**src/rtl/arm_mem_pkg.sv**
```systemverilog
// Shared types for the instruction/data SRAM arbiter.
package arm_mem_pkg;

    localparam int unsigned DATA_W = 32;

    typedef enum logic [1:0] {
        IDLE,
        ACCESS,
        DONE
    } state_e;

    typedef enum logic {
        OWN_FETCH,
        OWN_DATA
    } owner_e;

endpackage

```
**src/rtl/sram_arbiter_if.sv**
```systemverilog
// Fetch port, data port and external SRAM bus of the arbiter.
interface sram_arbiter_if import arm_mem_pkg::*; #(
    parameter int unsigned SRAM_AW = 18
) ();

    logic              if_req;
    logic [31:0]       if_addr;
    logic [DATA_W-1:0] if_rdata;
    logic              if_ready;
    logic              if_freeze;

    logic              mem_rd_en;
    logic              mem_wr_en;
    logic [31:0]       mem_addr;
    logic [DATA_W-1:0] mem_wdata;
    logic [DATA_W-1:0] mem_rdata;
    logic              mem_ready;
    logic              mem_freeze;

    logic               sram_en;
    logic               sram_we;
    logic [SRAM_AW-1:0] sram_addr;
    logic [DATA_W-1:0]  sram_wdata;
    logic [DATA_W-1:0]  sram_rdata;

    // Arbiter side.
    modport slave (
        input  if_req, if_addr, mem_rd_en, mem_wr_en, mem_addr, mem_wdata, sram_rdata,
        output if_rdata, if_ready, if_freeze, mem_rdata, mem_ready, mem_freeze,
        output sram_en, sram_we, sram_addr, sram_wdata
    );

    // Pipeline and SRAM side.
    modport master (
        output if_req, if_addr, mem_rd_en, mem_wr_en, mem_addr, mem_wdata, sram_rdata,
        input  if_rdata, if_ready, if_freeze, mem_rdata, mem_ready, mem_freeze,
        input  sram_en, sram_we, sram_addr, sram_wdata
    );

endinterface

```
**src/rtl/sram_wait_counter.sv**
```systemverilog
// Wait-state down-counter: loads WAIT_CYCLES, counts to zero and holds there.
module sram_wait_counter #(
    parameter int unsigned WAIT_CYCLES = 3
) (
    input  logic clk,
    input  logic rst,
    input  logic load_i,
    input  logic dec_i,
    output logic zero_o
);

    logic [3:0] cnt_q;

    always_ff @(posedge clk) begin
        if (rst) begin
            cnt_q <= 4'd0;
        end else if (load_i) begin
            cnt_q <= 4'(WAIT_CYCLES);
        end else if (dec_i && (cnt_q != 4'd0)) begin
            cnt_q <= cnt_q - 4'd1;
        end
    end

    assign zero_o = (cnt_q == 4'd0);

endmodule

```
**src/rtl/sram_arbiter.sv**
```systemverilog
// Single-ported SRAM shared by fetch and data stages; data wins ties and
// every access takes WAIT_CYCLES+1 SRAM cycles followed by a one-cycle report.
module sram_arbiter import arm_mem_pkg::*; #(
    parameter int unsigned WAIT_CYCLES = 3,
    parameter int unsigned SRAM_AW     = 18
) (
    input  logic                 clk,
    input  logic                 rst,
    sram_arbiter_if.slave        bus
);

    state_e            state_q;
    owner_e            owner_q;
    logic [31:0]       addr_q;
    logic [DATA_W-1:0] wdata_q;
    logic [DATA_W-1:0] if_rdata_q;
    logic [DATA_W-1:0] mem_rdata_q;
    logic              mem_ready_q;
    logic              if_pend_q;
    logic              sram_en_q;
    logic              sram_we_q;

    logic data_req;
    logic cnt_load;
    logic cnt_zero;

    assign data_req = bus.mem_rd_en | bus.mem_wr_en;
    assign cnt_load = (state_q == IDLE) & (data_req | bus.if_req);

    sram_wait_counter #(
        .WAIT_CYCLES (WAIT_CYCLES)
    ) u_wait_counter (
        .clk    (clk),
        .rst    (rst),
        .load_i (cnt_load),
        .dec_i  (state_q == ACCESS),
        .zero_o (cnt_zero)
    );

    always_ff @(posedge clk) begin
        if (rst) begin
            state_q     <= IDLE;
            owner_q     <= OWN_FETCH;
            addr_q      <= '0;
            wdata_q     <= '0;
            if_rdata_q  <= '0;
            mem_rdata_q <= '0;
            mem_ready_q <= 1'b0;
            if_pend_q   <= 1'b0;
            sram_en_q   <= 1'b0;
            sram_we_q   <= 1'b0;
        end else begin
            mem_ready_q <= 1'b0;
            if_pend_q   <= 1'b0;
            case (state_q)
                IDLE: begin
                    if (data_req) begin
                        owner_q   <= OWN_DATA;
                        addr_q    <= bus.mem_addr;
                        wdata_q   <= bus.mem_wdata;
                        sram_en_q <= 1'b1;
                        sram_we_q <= bus.mem_wr_en;
                        state_q   <= ACCESS;
                    end else if (bus.if_req) begin
                        owner_q   <= OWN_FETCH;
                        addr_q    <= bus.if_addr;
                        sram_en_q <= 1'b1;
                        sram_we_q <= 1'b0;
                        state_q   <= ACCESS;
                    end
                end
                ACCESS: begin
                    if (cnt_zero) begin
                        if (owner_q == OWN_DATA) begin
                            mem_rdata_q <= bus.sram_rdata;
                            mem_ready_q <= 1'b1;
                        end else begin
                            if_rdata_q <= bus.sram_rdata;
                            if_pend_q  <= 1'b1;
                        end
                        sram_en_q <= 1'b0;
                        sram_we_q <= 1'b0;
                        state_q   <= DONE;
                    end
                end
                DONE:    state_q <= IDLE;
                default: state_q <= IDLE;
            endcase
        end
    end

    assign bus.sram_en    = sram_en_q;
    assign bus.sram_we    = sram_we_q;
    assign bus.sram_addr  = addr_q[SRAM_AW+1:2];
    assign bus.sram_wdata = wdata_q;

    assign bus.mem_rdata = mem_rdata_q;
    assign bus.mem_ready = mem_ready_q;
    assign bus.if_rdata  = if_rdata_q;
    // A fetch whose PC moved on (or whose request dropped) is silently discarded.
    assign bus.if_ready  = if_pend_q & bus.if_req & (bus.if_addr == addr_q);

    assign bus.if_freeze  = bus.if_req & ~bus.if_ready;
    assign bus.mem_freeze = data_req & ~bus.mem_ready;

endmodule

```
**src/flat_wrapper.sv**
```systemverilog
// flat-port wrapper written by rule: the top's interface ports become plain ports
module sram_arbiter_flat import arm_mem_pkg::*;
#(
    parameter int unsigned WAIT_CYCLES = 3,
    parameter int unsigned SRAM_AW     = 18
)
  (clk, rst, bus_if_req, bus_if_addr, bus_mem_rd_en, bus_mem_wr_en, bus_mem_addr, bus_mem_wdata, bus_sram_rdata, bus_if_rdata, bus_if_ready, bus_if_freeze, bus_mem_rdata, bus_mem_ready, bus_mem_freeze, bus_sram_en, bus_sram_we, bus_sram_addr, bus_sram_wdata);
  sram_arbiter_if #(.SRAM_AW(SRAM_AW)) bus_i ();
  input  logic clk;
  input  logic rst;
  input wire logic [$bits(bus_i.if_req)-1:0] bus_if_req;
  input wire logic [$bits(bus_i.if_addr)-1:0] bus_if_addr;
  input wire logic [$bits(bus_i.mem_rd_en)-1:0] bus_mem_rd_en;
  input wire logic [$bits(bus_i.mem_wr_en)-1:0] bus_mem_wr_en;
  input wire logic [$bits(bus_i.mem_addr)-1:0] bus_mem_addr;
  input wire logic [$bits(bus_i.mem_wdata)-1:0] bus_mem_wdata;
  input wire logic [$bits(bus_i.sram_rdata)-1:0] bus_sram_rdata;
  output wire logic [$bits(bus_i.if_rdata)-1:0] bus_if_rdata;
  output wire logic [$bits(bus_i.if_ready)-1:0] bus_if_ready;
  output wire logic [$bits(bus_i.if_freeze)-1:0] bus_if_freeze;
  output wire logic [$bits(bus_i.mem_rdata)-1:0] bus_mem_rdata;
  output wire logic [$bits(bus_i.mem_ready)-1:0] bus_mem_ready;
  output wire logic [$bits(bus_i.mem_freeze)-1:0] bus_mem_freeze;
  output wire logic [$bits(bus_i.sram_en)-1:0] bus_sram_en;
  output wire logic [$bits(bus_i.sram_we)-1:0] bus_sram_we;
  output wire logic [$bits(bus_i.sram_addr)-1:0] bus_sram_addr;
  output wire logic [$bits(bus_i.sram_wdata)-1:0] bus_sram_wdata;
  assign bus_i.if_req = bus_if_req;
  assign bus_i.if_addr = bus_if_addr;
  assign bus_i.mem_rd_en = bus_mem_rd_en;
  assign bus_i.mem_wr_en = bus_mem_wr_en;
  assign bus_i.mem_addr = bus_mem_addr;
  assign bus_i.mem_wdata = bus_mem_wdata;
  assign bus_i.sram_rdata = bus_sram_rdata;
  assign bus_if_rdata = bus_i.if_rdata;
  assign bus_if_ready = bus_i.if_ready;
  assign bus_if_freeze = bus_i.if_freeze;
  assign bus_mem_rdata = bus_i.mem_rdata;
  assign bus_mem_ready = bus_i.mem_ready;
  assign bus_mem_freeze = bus_i.mem_freeze;
  assign bus_sram_en = bus_i.sram_en;
  assign bus_sram_we = bus_i.sram_we;
  assign bus_sram_addr = bus_i.sram_addr;
  assign bus_sram_wdata = bus_i.sram_wdata;
  sram_arbiter #(.WAIT_CYCLES(WAIT_CYCLES), .SRAM_AW(SRAM_AW)) u_core (.clk(clk), .rst(rst), .bus(bus_i));
endmodule
```
**config.mk**
```make
export PLATFORM = asap7
export DESIGN_NAME = sram_arbiter_flat
export DESIGN_NICKNAME = d
export VERILOG_FILES = /design/src/rtl/arm_mem_pkg.sv /design/src/rtl/sram_arbiter_if.sv /design/src/rtl/sram_wait_counter.sv /design/src/rtl/sram_arbiter.sv /design/src/flat_wrapper.sv
export SDC_FILE = /design/constraint.sdc
export NUM_CORES = 1
export LEC_CHECK = 0
export ABC_AREA = 1
export BUFFER_PORTS_ARGS = -buffer_cell BUFx4_ASAP7_75t_R
export CAP_MARGIN = 10
export CELL_PAD_IN_SITES_DETAIL_PLACEMENT = 1
export CELL_PAD_IN_SITES_GLOBAL_PLACEMENT = 2
export CORE_MARGIN = 1.5
export CORE_UTILIZATION = 35
export CORNER = WC
export DETAILED_ROUTE_END_ITERATION = 8
export PLACE_DENSITY = 0.9
export SYNTH_ARGS = -nofsm -noshare
export SYNTH_HDL_FRONTEND = slang
export SYNTH_HIERARCHICAL = 1
export SYNTH_MINIMUM_KEEP_SIZE = 0
export SYNTH_SLANG_ARGS = --single-unit
```
**constraint.sdc**
```tcl
# times in ps, capacitances in fF
create_clock -name clk -period 900 [get_ports clk]
set_input_delay 270 -clock clk [delete_from_list [all_inputs] [get_ports clk]]
set_output_delay 270 -clock clk [all_outputs]
set_load 3 [all_outputs]
```
==> results of run 1 <==
cell usage in the layout, fill, tap and decap left out, types with 3 or more instances in the layout:
master and n:
NAND2x1 107, NOR2x1 41, AOI22x1 7, INVx2 3
OAI21x1 6, BUFx4 253, AO21x1 34, AOI21x1 5
INVx1 136, XNOR2x2 32, INVx3 3, INVx5 3
BUFx10 16, CKINVDCx5p33 3, OR3x1 33, DFFHQNx1 139
OAI22x1 10, NOR3x1 3, BUFx5 3, AND2x2 38
OA21x2 38, OA211x2 111, INVx6 3, NOR2x2 3
NAND2x2 4
area by class of cell:
| class | count | share of cell area [%] |
|---|---|---|
| multi-input cells | 484 | 38.0 |
| well taps | 132 | 2.87 |
| inverters | 140 | 4.61 |
| flip-flops and latches | 139 | 30.2 |
| repair buffers | 259 | 19.6 |
| clock inverters | 14 | 2.07 |
| clock buffers | 18 | 2.59 |
metrics by stage:
stage | hold slack [ps] | total power, mW
after floorplan | 98.8 | 0.294
after global placement | 102 | 0.322
after detailed placement | 102 | 0.322
after CTS | 103 | 0.462
after global routing | 110 | 0.473
final | 103 | 0.457
state kept, by name, summed over array words and instances (netlist names):
| register | flops |
|---|---|
| u_core/if_pend_q | 1 |
| u_core/bus.mem_rdata | 32 |
| u_core/bus.if_rdata | 32 |
| u_core/addr_q | 32 |
| u_core/u_wait_counter/cnt_q | 4 |
| u_core/bus.mem_ready | 1 |
| u_core/bus.sram_we | 1 |
| u_core/bus.sram_wdata | 32 |
| u_core/bus.sram_en | 1 |
| u_core/owner_q | 1 |
| u_core/state_q | 2 |
cell families after synthesis:
family          Yosys count  share of synthesized area (%)
simple gates            235                           19.0
xor+xnor                 33                           4.69
flops                   139                           35.9
buf+inv                 320                           18.8
compound gates          216                           21.6
Yosys cell counts (all sizes together), types with 5 or more instances:
cell type	n
DFFHQN	139
OA211	111
OAI22	10
AND2	38
NAND2	111
BUF	180
AOI22	7
NOR2	44
AOI21	5
OR3	33
OA21	38
OAI21	6
INV	140
AO21	35
XNOR2	32
where the power goes:
group	switching [mW]	total, mW	internal, mW
clock network	0.0688	0.141	0.0718
logic	0.0625	0.136	0.0716
registers	0.0124	0.181	0.168
worst paths after layout:
path                                               start                                           to  slack (ps)  depth (start not counted)
max                                       bus_if_addr[1]                                bus_if_freeze          89                          9
min          u_core/u_wait_counter/cnt_q[3]$_SDFFE_PP0P_  u_core/u_wait_counter/cnt_q[3]$_SDFFE_PP0P_         103                          2
max reg2reg  u_core/u_wait_counter/cnt_q[0]$_SDFFE_PP0P_         u_core/bus.mem_rdata[9]$_SDFFE_PP0P_         312                          7
min reg2reg  u_core/u_wait_counter/cnt_q[3]$_SDFFE_PP0P_  u_core/u_wait_counter/cnt_q[3]$_SDFFE_PP0P_         103                          2
critical path, delay by kind of cell:
family,cells,cell delay [ps]
and+or+nand+nor,5,122
buffers and inverters,2,78
AOI/OAI and AO/OA,1,18
xor gates and xnor gates,1,51
routing by layer:
metal / vias up / part of all wire (%)
M1: 3107 / -
M2: 4022 / 41
M3: 433 / 42
M4: 128 / 11
M5: 0 / 5.2
M6: 0 / 0
M7: - / 0
==> impl_metrics.yaml, run 1 <==
floorplan:
  dieArea_um2: 439
  core_area_um2: 319
  die_y_um: 21.0
  fp-row-count: 66
  ios: 253
  die_w_um: 21.0
  initial_core_util_pct: 35.3
global_route:
  use_m2_pct: 17.6
  grt_use_m3_pct: 13.4
  grt_pass1_wl_um: 4220
  grt-ovfl-total: 0
  grt_use_total_pct: 7.73
  grt_max_degree: 82
  busiest_layer: "M2"
  grt_pass1_vias: 7533
  grt_util_m4_pct: 4.36
timing:
  min_period_over_period_pct: 90.1
  final.setup_skew_ps: 7.81
  max-slew-margin-rel_pct: 23.5
  fmax_mhz: 1230
  finalCriticalPeriod_ps: 811
  worstMarginPinSlew_ps: 245
  rsz0062_at_grt: "false"
  hold_viol: 0
  maxSlewViolCount: 0
  layout_setup_ws_ps: 89.0
  setup_tns_ps: 0
  finalSetupViolations: 0
placed_design:
  place_area_um2: 128
  dpl_worst_slack_ps: 93.6
  portBuffers: 252
  dp_cells: 1154
  post-dp-hpwl_um: 2140
  gp_congestion: 0.542
yosys:
  ys_seq_area_share_pct: 35.9
  ys.flop_type: "DFFHQNx1"
  yosys_warnings: 34
  avgSynthCellArea_um2: 0.120
  synth_cells: 943
  synth.largest_area_cell: "DFFHQNx1"
  synth-seq-cells: 139
  synthArstFlopShare_pct: 0
  syn-cell-area_um2: 113
  yosysUniqueCellTypes: 32
  synthTopCellsByArea: "DFFHQNx1 (36%), OA211x2 (11%), NAND2x1 (8.3%), BUFx2 (7.8%), INVx1 (5.4%)"
  synth_top_area_share_pct: 35.9
  syn_nets: 1076
setup_path:
  crit_required_ps: 630
  cp-start-kind: "input pin"
  path_class: "input pin to output pin"
  path_cells: "BUFx4 > XNOR2x2 > NOR2x1 > NAND2x1 > NOR2x1 > NAND2x1 > NOR2x1 > AOI21x1 > BUFx4"
  end_kind: "output pin"
  cpMostUsedCell: "NOR2x1"
  slowest_stage: "XNOR2x2"
  worst-path-max-fanout: 2
  worstPathArrival_ps: 541
  slowest_delay_ps: 51
layout:
  fin_area_um2: 134
  fin_nets: 1174
  drive_above_1_share_pct: 49.9
  final_cells: 1186
  syn2layout_area_growth_pct: 19.1
  multi_input_area_um2: 51.1
  ff_latch_area_um2: 40.5
  nFillCells: 1987
  diodes: 0
  layout.core_utilization_pct: 42.0
routing:
  ant_nets: 0
  dr.pass1.iters: 4
  viasPerCell: 6.48
  drt-total-wl_um: 2800
  dr_wl_m4_um: 315
  wl_per_cell_um: 2.36
  m3_length_um: 1180
  drc: 0
  wl_m2_um: 1160
  drtIter0Drc: 219
  via_count: 7690
clock_tree:
  insertion_delay_ps: 125
  cts_buffer_depth: 2
  cts_made_buffers: 17
  cts-resized-gates: 0
  cts_tree: "built"
  postCtsSetupBuffers: 0
  clkTransAtPathRegs_ps: 26
  ctsHoldBuffers: 0
  htree_levels: 4
  cts_root_buf: "BUFx4"
  cts_sinks: 139
power:
  leakage_nw: 1850
  powerDensity_mw_per_mm2: 3410
  vdd.ir_drop.worst_mv: 1.16
run:
  maxCapViolations: 0
min_path:
  hp-class: "flip-flop to flip-flop"
run_status:
  status: "completed"
Note: power is estimated with default switching activity, not from simulation.
==> inputs of run 2 (changes only) <==
--- a/config.mk
+++ b/config.mk
@@ -11,12 +11,11 @@
 export CELL_PAD_IN_SITES_DETAIL_PLACEMENT = 1
 export CELL_PAD_IN_SITES_GLOBAL_PLACEMENT = 2
 export CORE_MARGIN = 1.5
-export CORE_UTILIZATION = 35
+export CORE_UTILIZATION = 32
 export CORNER = WC
 export DETAILED_ROUTE_END_ITERATION = 8
-export PLACE_DENSITY = 0.9
+export MAX_ROUTING_LAYER = M5
+export PLACE_DENSITY = 0.84
 export SYNTH_ARGS = -nofsm -noshare
 export SYNTH_HDL_FRONTEND = slang
-export SYNTH_HIERARCHICAL = 1
-export SYNTH_MINIMUM_KEEP_SIZE = 0
 export SYNTH_SLANG_ARGS = --single-unit
==> constraint.sdc (replaced) <==
# times in ps, capacitances in fF
create_clock -name clk -period 890 [get_ports clk]
set_input_delay 267 -clock clk [delete_from_list [all_inputs] [get_ports clk]]
set_output_delay 267 -clock clk [all_outputs]
set_load 3 [all_outputs]
==> impl_metrics.yaml, run 2 <==
setup_path:
  crit_required_ps: 623
  path_class: "input pin to output pin"
  slowest_stage: "BUFx4"
  cp-start-kind: "input pin"
  cpMostUsedCell: "NAND2x1"
  slowest_delay_ps: 48
  path_cells: "BUFx4 > INVx1 > NAND2x1 > OAI21x1 > NOR2x1 > NAND2x1 > NOR2x1 > NAND2x1 > NOR3x1 > BUFx4"
  critical_path.top_delay_family: "simple AND/OR/NAND/NOR gates"
  crit_buf_inv: 3
  worst-path-max-fanout: 3
  end_kind: "output pin"
  worstPathArrival_ps: 527
yosys:
  syn_nets: 1057
  synthTopCellsByArea: "DFFHQNx1 (37%), OA21x2 (11%), INVx1 (8.0%), AOI21x1 (7.3%), NOR2x1 (5.7%)"
  yosys_warnings: 1
  synthArstFlopShare_pct: 0
  ys_seq_area_share_pct: 36.9
  ys.flop_type: "DFFHQNx1"
  synth.largest_area_cell: "DFFHQNx1"
  synth_commonest_cells: "INVx1 (200), DFFHQNx1 (139), OA21x2 (121)"
  yosysMostFrequentCell: "INVx1"
  synth_cells: 924
  avgSynthCellArea_um2: 0.119
  synth_top_area_share_pct: 36.9
  synth-seq-cells: 139
  syn-cell-area_um2: 110
  yosysUniqueCellTypes: 32
placed_design:
  portBuffers: 252
  gp_congestion: 0.594
  post-dp-hpwl_um: 2160
floorplan:
  die_y_um: 21.5
  initial_core_util_pct: 32.4
  dieArea_um2: 463
  die_w_um: 21.5
  fp-row-count: 68
  ios: 253
  core_area_um2: 339
routing:
  via_count: 7873
  wl_per_cell_um: 2.25
  drt-total-wl_um: 2810
  drc: 0
  viasPerCell: 6.30
  ant_nets: 0
  drtIter0Drc: 140
  dr.pass1.iters: 3
clock_tree:
  cts-resized-gates: 0
  insertion_delay_ps: 127
  cts_buffer_depth: 2
  cts_sinks: 139
  ctsHoldBuffers: 0
  cts_made_buffers: 17
  postCtsSetupBuffers: 0
  cts_root_buf: "BUFx4"
  htree_levels: 4
  cts_tree: "built"
  clkTransAtPathRegs_ps: 24
timing:
  fmax_mhz: 1260
  min_period_over_period_pct: 89.2
  max-slew-margin-rel_pct: 28.6
  worstMarginPinSlew_ps: 228
  maxSlewViolCount: 0
  rsz0062_at_grt: "false"
  finalSetupViolations: 0
  final.setup_skew_ps: 8.63
  hold_viol: 0
  finalCriticalPeriod_ps: 794
  setup_tns_ps: 0
min_path:
  hp-class: "flip-flop to flip-flop"
global_route:
  grt_max_degree: 71
  grt-ovfl-total: 0
  grt_pass1_wl_um: 4220
  grt_pass1_vias: 7697
  grt_use_total_pct: 9.57
power:
  vdd.ir_drop.worst_mv: 1.17
  powerDensity_mw_per_mm2: 3540
  leakage_nw: 1930
  p_total_mw: 0.488
layout:
  ff_latch_area_um2: 40.5
  nFillCells: 2143
  drive_above_1_share_pct: 44.1
  diodes: 0
  fin_nets: 1233
  multi_input_area_um2: 50.7
  mostFrequentLayoutCell: "BUFx4"
  final_cell_mix: "BUFx4 (253), INVx1 (198), DFFHQNx1 (139), OA21x2 (121), NOR2x1 (71)"
  syn2layout_area_growth_pct: 25.3
run_status:
  status: "completed"
run:
  maxCapViolations: 0
==> run 2: layer usage <==
metal  wire length (µm)  vias to the layer above  global-route usage, %
M7                    0                        -                      -
M6                    0                        0                      -
M5                  188                        0                   3.30
M4                  336                      155                   4.56
M3                 1130                      437                   12.6
M2                 1150                     4085                   16.1
M1                    -                     3196                      -
==> run 2: final timing paths <==
kind,to,start,cells past startpoint,slack [ps]
min,u_core.bus.sram_we$_SDFFE_PP0P_,u_core.bus.sram_we$_SDFFE_PP0P_,2,98
min reg2reg,u_core.bus.sram_we$_SDFFE_PP0P_,u_core.bus.sram_we$_SDFFE_PP0P_,2,98
max,bus_if_ready,bus_if_addr[3],10,96
max reg2reg,u_core.bus.if_rdata[19]$_SDFFE_PP0P_,u_core.u_wait_counter.cnt_q[0]$_SDFFE_PP0P_,6,414
==> run 2: power by group <==
| part | internal [mW] | switching [mW] | total [mW] |
|---|---|---|---|
| logic | 0.0677 | 0.0651 | 0.134 |
| registers | 0.170 | 0.0106 | 0.181 |
| clock network | 0.108 | 0.0638 | 0.172 |
| total | 0.346 | 0.140 | 0.488 |
==> run 2: area by class of cell <==
type / count / share of cell area (%)
clock buffer: 25 / 4.08
timing repair buffer: 263 / 19.8
tap: 136 / 2.88
clock inverter: 7 / 0.498
sequential: 139 / 29.5
multi-input combinational: 479 / 36.9
inverter: 200 / 6.39
==> run 2: worst register-to-register path, stage delays in order (launching register included) <==
cell      delay [ps]
DFFHQNx1         100
AND3x4            58
NAND2x2           22
NOR2x2            34
NAND2x2           48
BUFx5            106
OA21x2            86
==> run 2: kinds of logic (layout without fill, tap and decap cells) <==
| logic type | count (synthesis) | count (layout) | synth area share [%] |
|---|---|---|---|
| compound gates | 289 | 289 | 28.8 |
| xor+xnor | 20 | 20 | 2.92 |
| buf+inv | 306 | 495 | 16.8 |
| flops | 139 | 139 | 36.9 |
| simple gates | 170 | 170 | 14.5 |
==> run 2: stage by stage <==
| stage | instance area (µm²) | worst slack [ps] | util, % | instances | hold slack [ps] |
|---|---|---|---|---|---|
| 3_3_place_gp | 131 | 96.0 | 38.5 | 1215 | 98.1 |
| 3_5_place_dp | 131 | 93.9 | 38.5 | 1215 | 99.5 |
| 2_1_floorplan | 110 | 183 | - | 924 | 95.1 |
| 4_1_cts | 137 | 93.6 | 40.4 | 1247 | 99.7 |
| 6_report | 138 | 95.8 | 40.6 | 1249 | 98.3 |
| 5_1_grt | 138 | 85.0 | 40.6 | 1249 | 102 |
==> inputs of run 3 (changes only) <==
--- a/config.mk
+++ b/config.mk
@@ -5,7 +5,6 @@
 export SDC_FILE = /design/constraint.sdc
 export NUM_CORES = 1
 export LEC_CHECK = 0
-export ABC_AREA = 1
 export BUFFER_PORTS_ARGS = -buffer_cell BUFx4_ASAP7_75t_R
 export CAP_MARGIN = 10
 export CELL_PAD_IN_SITES_DETAIL_PLACEMENT = 1
@@ -15,7 +14,7 @@
 export CORNER = WC
 export DETAILED_ROUTE_END_ITERATION = 8
 export MAX_ROUTING_LAYER = M5
-export PLACE_DENSITY = 0.84
+export PLACE_DENSITY = 0.85
 export SYNTH_ARGS = -nofsm -noshare
 export SYNTH_HDL_FRONTEND = slang
 export SYNTH_SLANG_ARGS = --single-unit
==> impl_metrics.yaml, run 3 <==
routing:
  via_count: 7386
  drtIter0Drc: 130
  drt-total-wl_um: 2780
  drc: 0
  viasPerCell: 6.79
  ant_nets: 0
  wl_per_cell_um: 2.55
  dr.pass1.iters: 4
global_route:
  grt_max_degree: 81
  grt-ovfl-total: 0
  grt_pass1_wl_um: 4130
  grt_use_total_pct: 9.60
  grt_pass1_vias: 7045
clock_tree:
  cts_made_buffers: 17
  clkTransAtPathRegs_ps: 24
  cts_tree: "built"
  cts_buffer_depth: 2
  insertion_delay_ps: 125
  ctsHoldBuffers: 0
  cts_root_buf: "BUFx4"
  htree_levels: 4
  cts-resized-gates: 0
  cts_sinks: 139
  postCtsSetupBuffers: 0
yosys:
  ys_seq_area_share_pct: 38.6
  synth_adder_area_share_pct: 0
  synth_commonest_cells: "BUFx2 (163), DFFHQNx1 (139), AO21x1 (129)"
  yosysMostFrequentCell: "BUFx2"
  synthArstFlopShare_pct: 0
  synth_cells: 866
  syn-cell-area_um2: 105
  synth_top_area_share_pct: 38.6
  synthTopCellsByArea: "DFFHQNx1 (39%), OA211x2 (14%), BUFx2 (11%), AO21x1 (11%), INVx1 (5.2%)"
  yosysUniqueCellTypes: 28
  synth-simple-area-share_pct: 8.37
  synth_compound_area_share_pct: 27.1
  avgSynthCellArea_um2: 0.121
  syn_nets: 999
  ys.flop_type: "DFFHQNx1"
  synth_comb_area_leader: "compound AO/OA/AOI/OAI gates"
  yosys_warnings: 1
  synth-xor-area-share_pct: 4.12
  synth-seq-cells: 139
  synth.largest_area_cell: "DFFHQNx1"
setup_path:
  worst-path-max-fanout: 2
  r2r_slack_ps: 332
  path_class: "input pin to output pin"
  cp-startpoint: "bus_if_addr[27]"
  end_kind: "output pin"
  crit_required_ps: 623
  cp-start-kind: "input pin"
  rr_startpoint: "u_core.state_q[0]$_SDFFE_PP0P_"
  worstPathArrival_ps: 580
layout:
  drive_above_1_share_pct: 52.4
  fin_area_um2: 125
  diodes: 0
  fin_nets: 1075
  final_cell_mix: "BUFx4 (253), DFFHQNx1 (138), AO21x1 (129), OA211x2 (128), INVx1 (123)"
  syn2layout_area_growth_pct: 18.9
  mostFrequentLayoutCell: "BUFx4"
power:
  leakage_nw: 1790
  powerDensity_mw_per_mm2: 3920
  vdd.ir_drop.worst_mv: 1.26
timing:
  fmax_mhz: 1180
  finalSetupViolations: 0
  rsz0062_at_grt: "false"
  setup_tns_ps: 0
  worstMarginPinSlew_ps: 280
  final.setup_skew_ps: 8.86
  min_period_over_period_pct: 95.2
  hold_viol: 0
  finalCriticalPeriod_ps: 847
  maxSlewViolCount: 0
  max-slew-margin-rel_pct: 12.4
placed_design:
  place_area_um2: 118
  gp_congestion: 0.606
  post-dp-hpwl_um: 1980
  portBuffers: 252
floorplan:
  ios: 253
  initial_core_util_pct: 32.6
  fp-row-count: 66
  die_w_um: 21.1
  dieArea_um2: 446
  core_area_um2: 322
  die_y_um: 21.1
min_path:
  hp-class: "flip-flop to flip-flop"
  worstHoldStart: "u_core.bus.sram_we$_SDFFE_PP0P_"
run:
  maxCapViolations: 0
run_status:
  status: "completed"
==> run 3: routing by layer <==
metal	vias up	routed length, µm	GRT usage, %
M1	2874	-	-
M2	3946	1160	16.6
M3	405	1140	12.6
M4	161	257	3.64
M5	0	217	3.84
M6	0	0	-
M7	-	0	-
==> run 3: area by class of cell <==
type                       count  area (µm²)
sequential                   139        40.5
inverter                     125        5.51
fill                        1892         197
multi-input combinational    399        41.6
timing repair buffer         260        26.5
clock inverter                 9        1.37
tap                          132        3.85
clock buffer                  23        5.63
==> run 3: where the power goes <==
group / internal (mW) / switching, mW
Sequential: 0.171 / 0.00837
Clock: 0.112 / 0.0672
Combinational: 0.0711 / 0.0586
Total: 0.354 / 0.134
==> run 3: path summary, 6_finish.rpt <==
kind / endpoint / cells past startpoint
worst max-delay path: bus_if_ready / 7
worst min-delay path: u_core.bus.sram_we$_SDFFE_PP0P_ / 2
worst max register to register: u_core.addr_q[5]$_SDFFE_PP0P_ / 5
worst min register to register: u_core.bus.sram_we$_SDFFE_PP0P_ / 2
==> run 3: stage by stage <==
| step | total power [mW] | utilization, % | hold slack, ps | cells | setup WS [ps] |
|---|---|---|---|---|---|
| floorplan | 0.295 | - | 92.3 | 866 | 122 |
| global placement | 0.316 | 36.6 | 96.6 | 1055 | 39.5 |
| detailed placement | 0.316 | 36.6 | 96.9 | 1055 | 40.8 |
| CTS | 0.494 | 38.8 | 97.3 | 1087 | 40.8 |
| global route | 0.505 | 38.8 | 101 | 1087 | 37.2 |
| finish | 0.490 | 38.8 | 97.0 | 1087 | 43.2 |
==> run 3: cells by family after synthesis <==
group	after synthesis
compound gates	275
buf+inv	328
simple gates	97
xor+xnor	27
flops	139
==> run 3: critical path: stages <==
cell,delay [ps]
BUFx4,36
XOR2x2,50
AND4x1,44
AND5x1,56
AND4x1,55
AND2x2,33
BUFx4,37
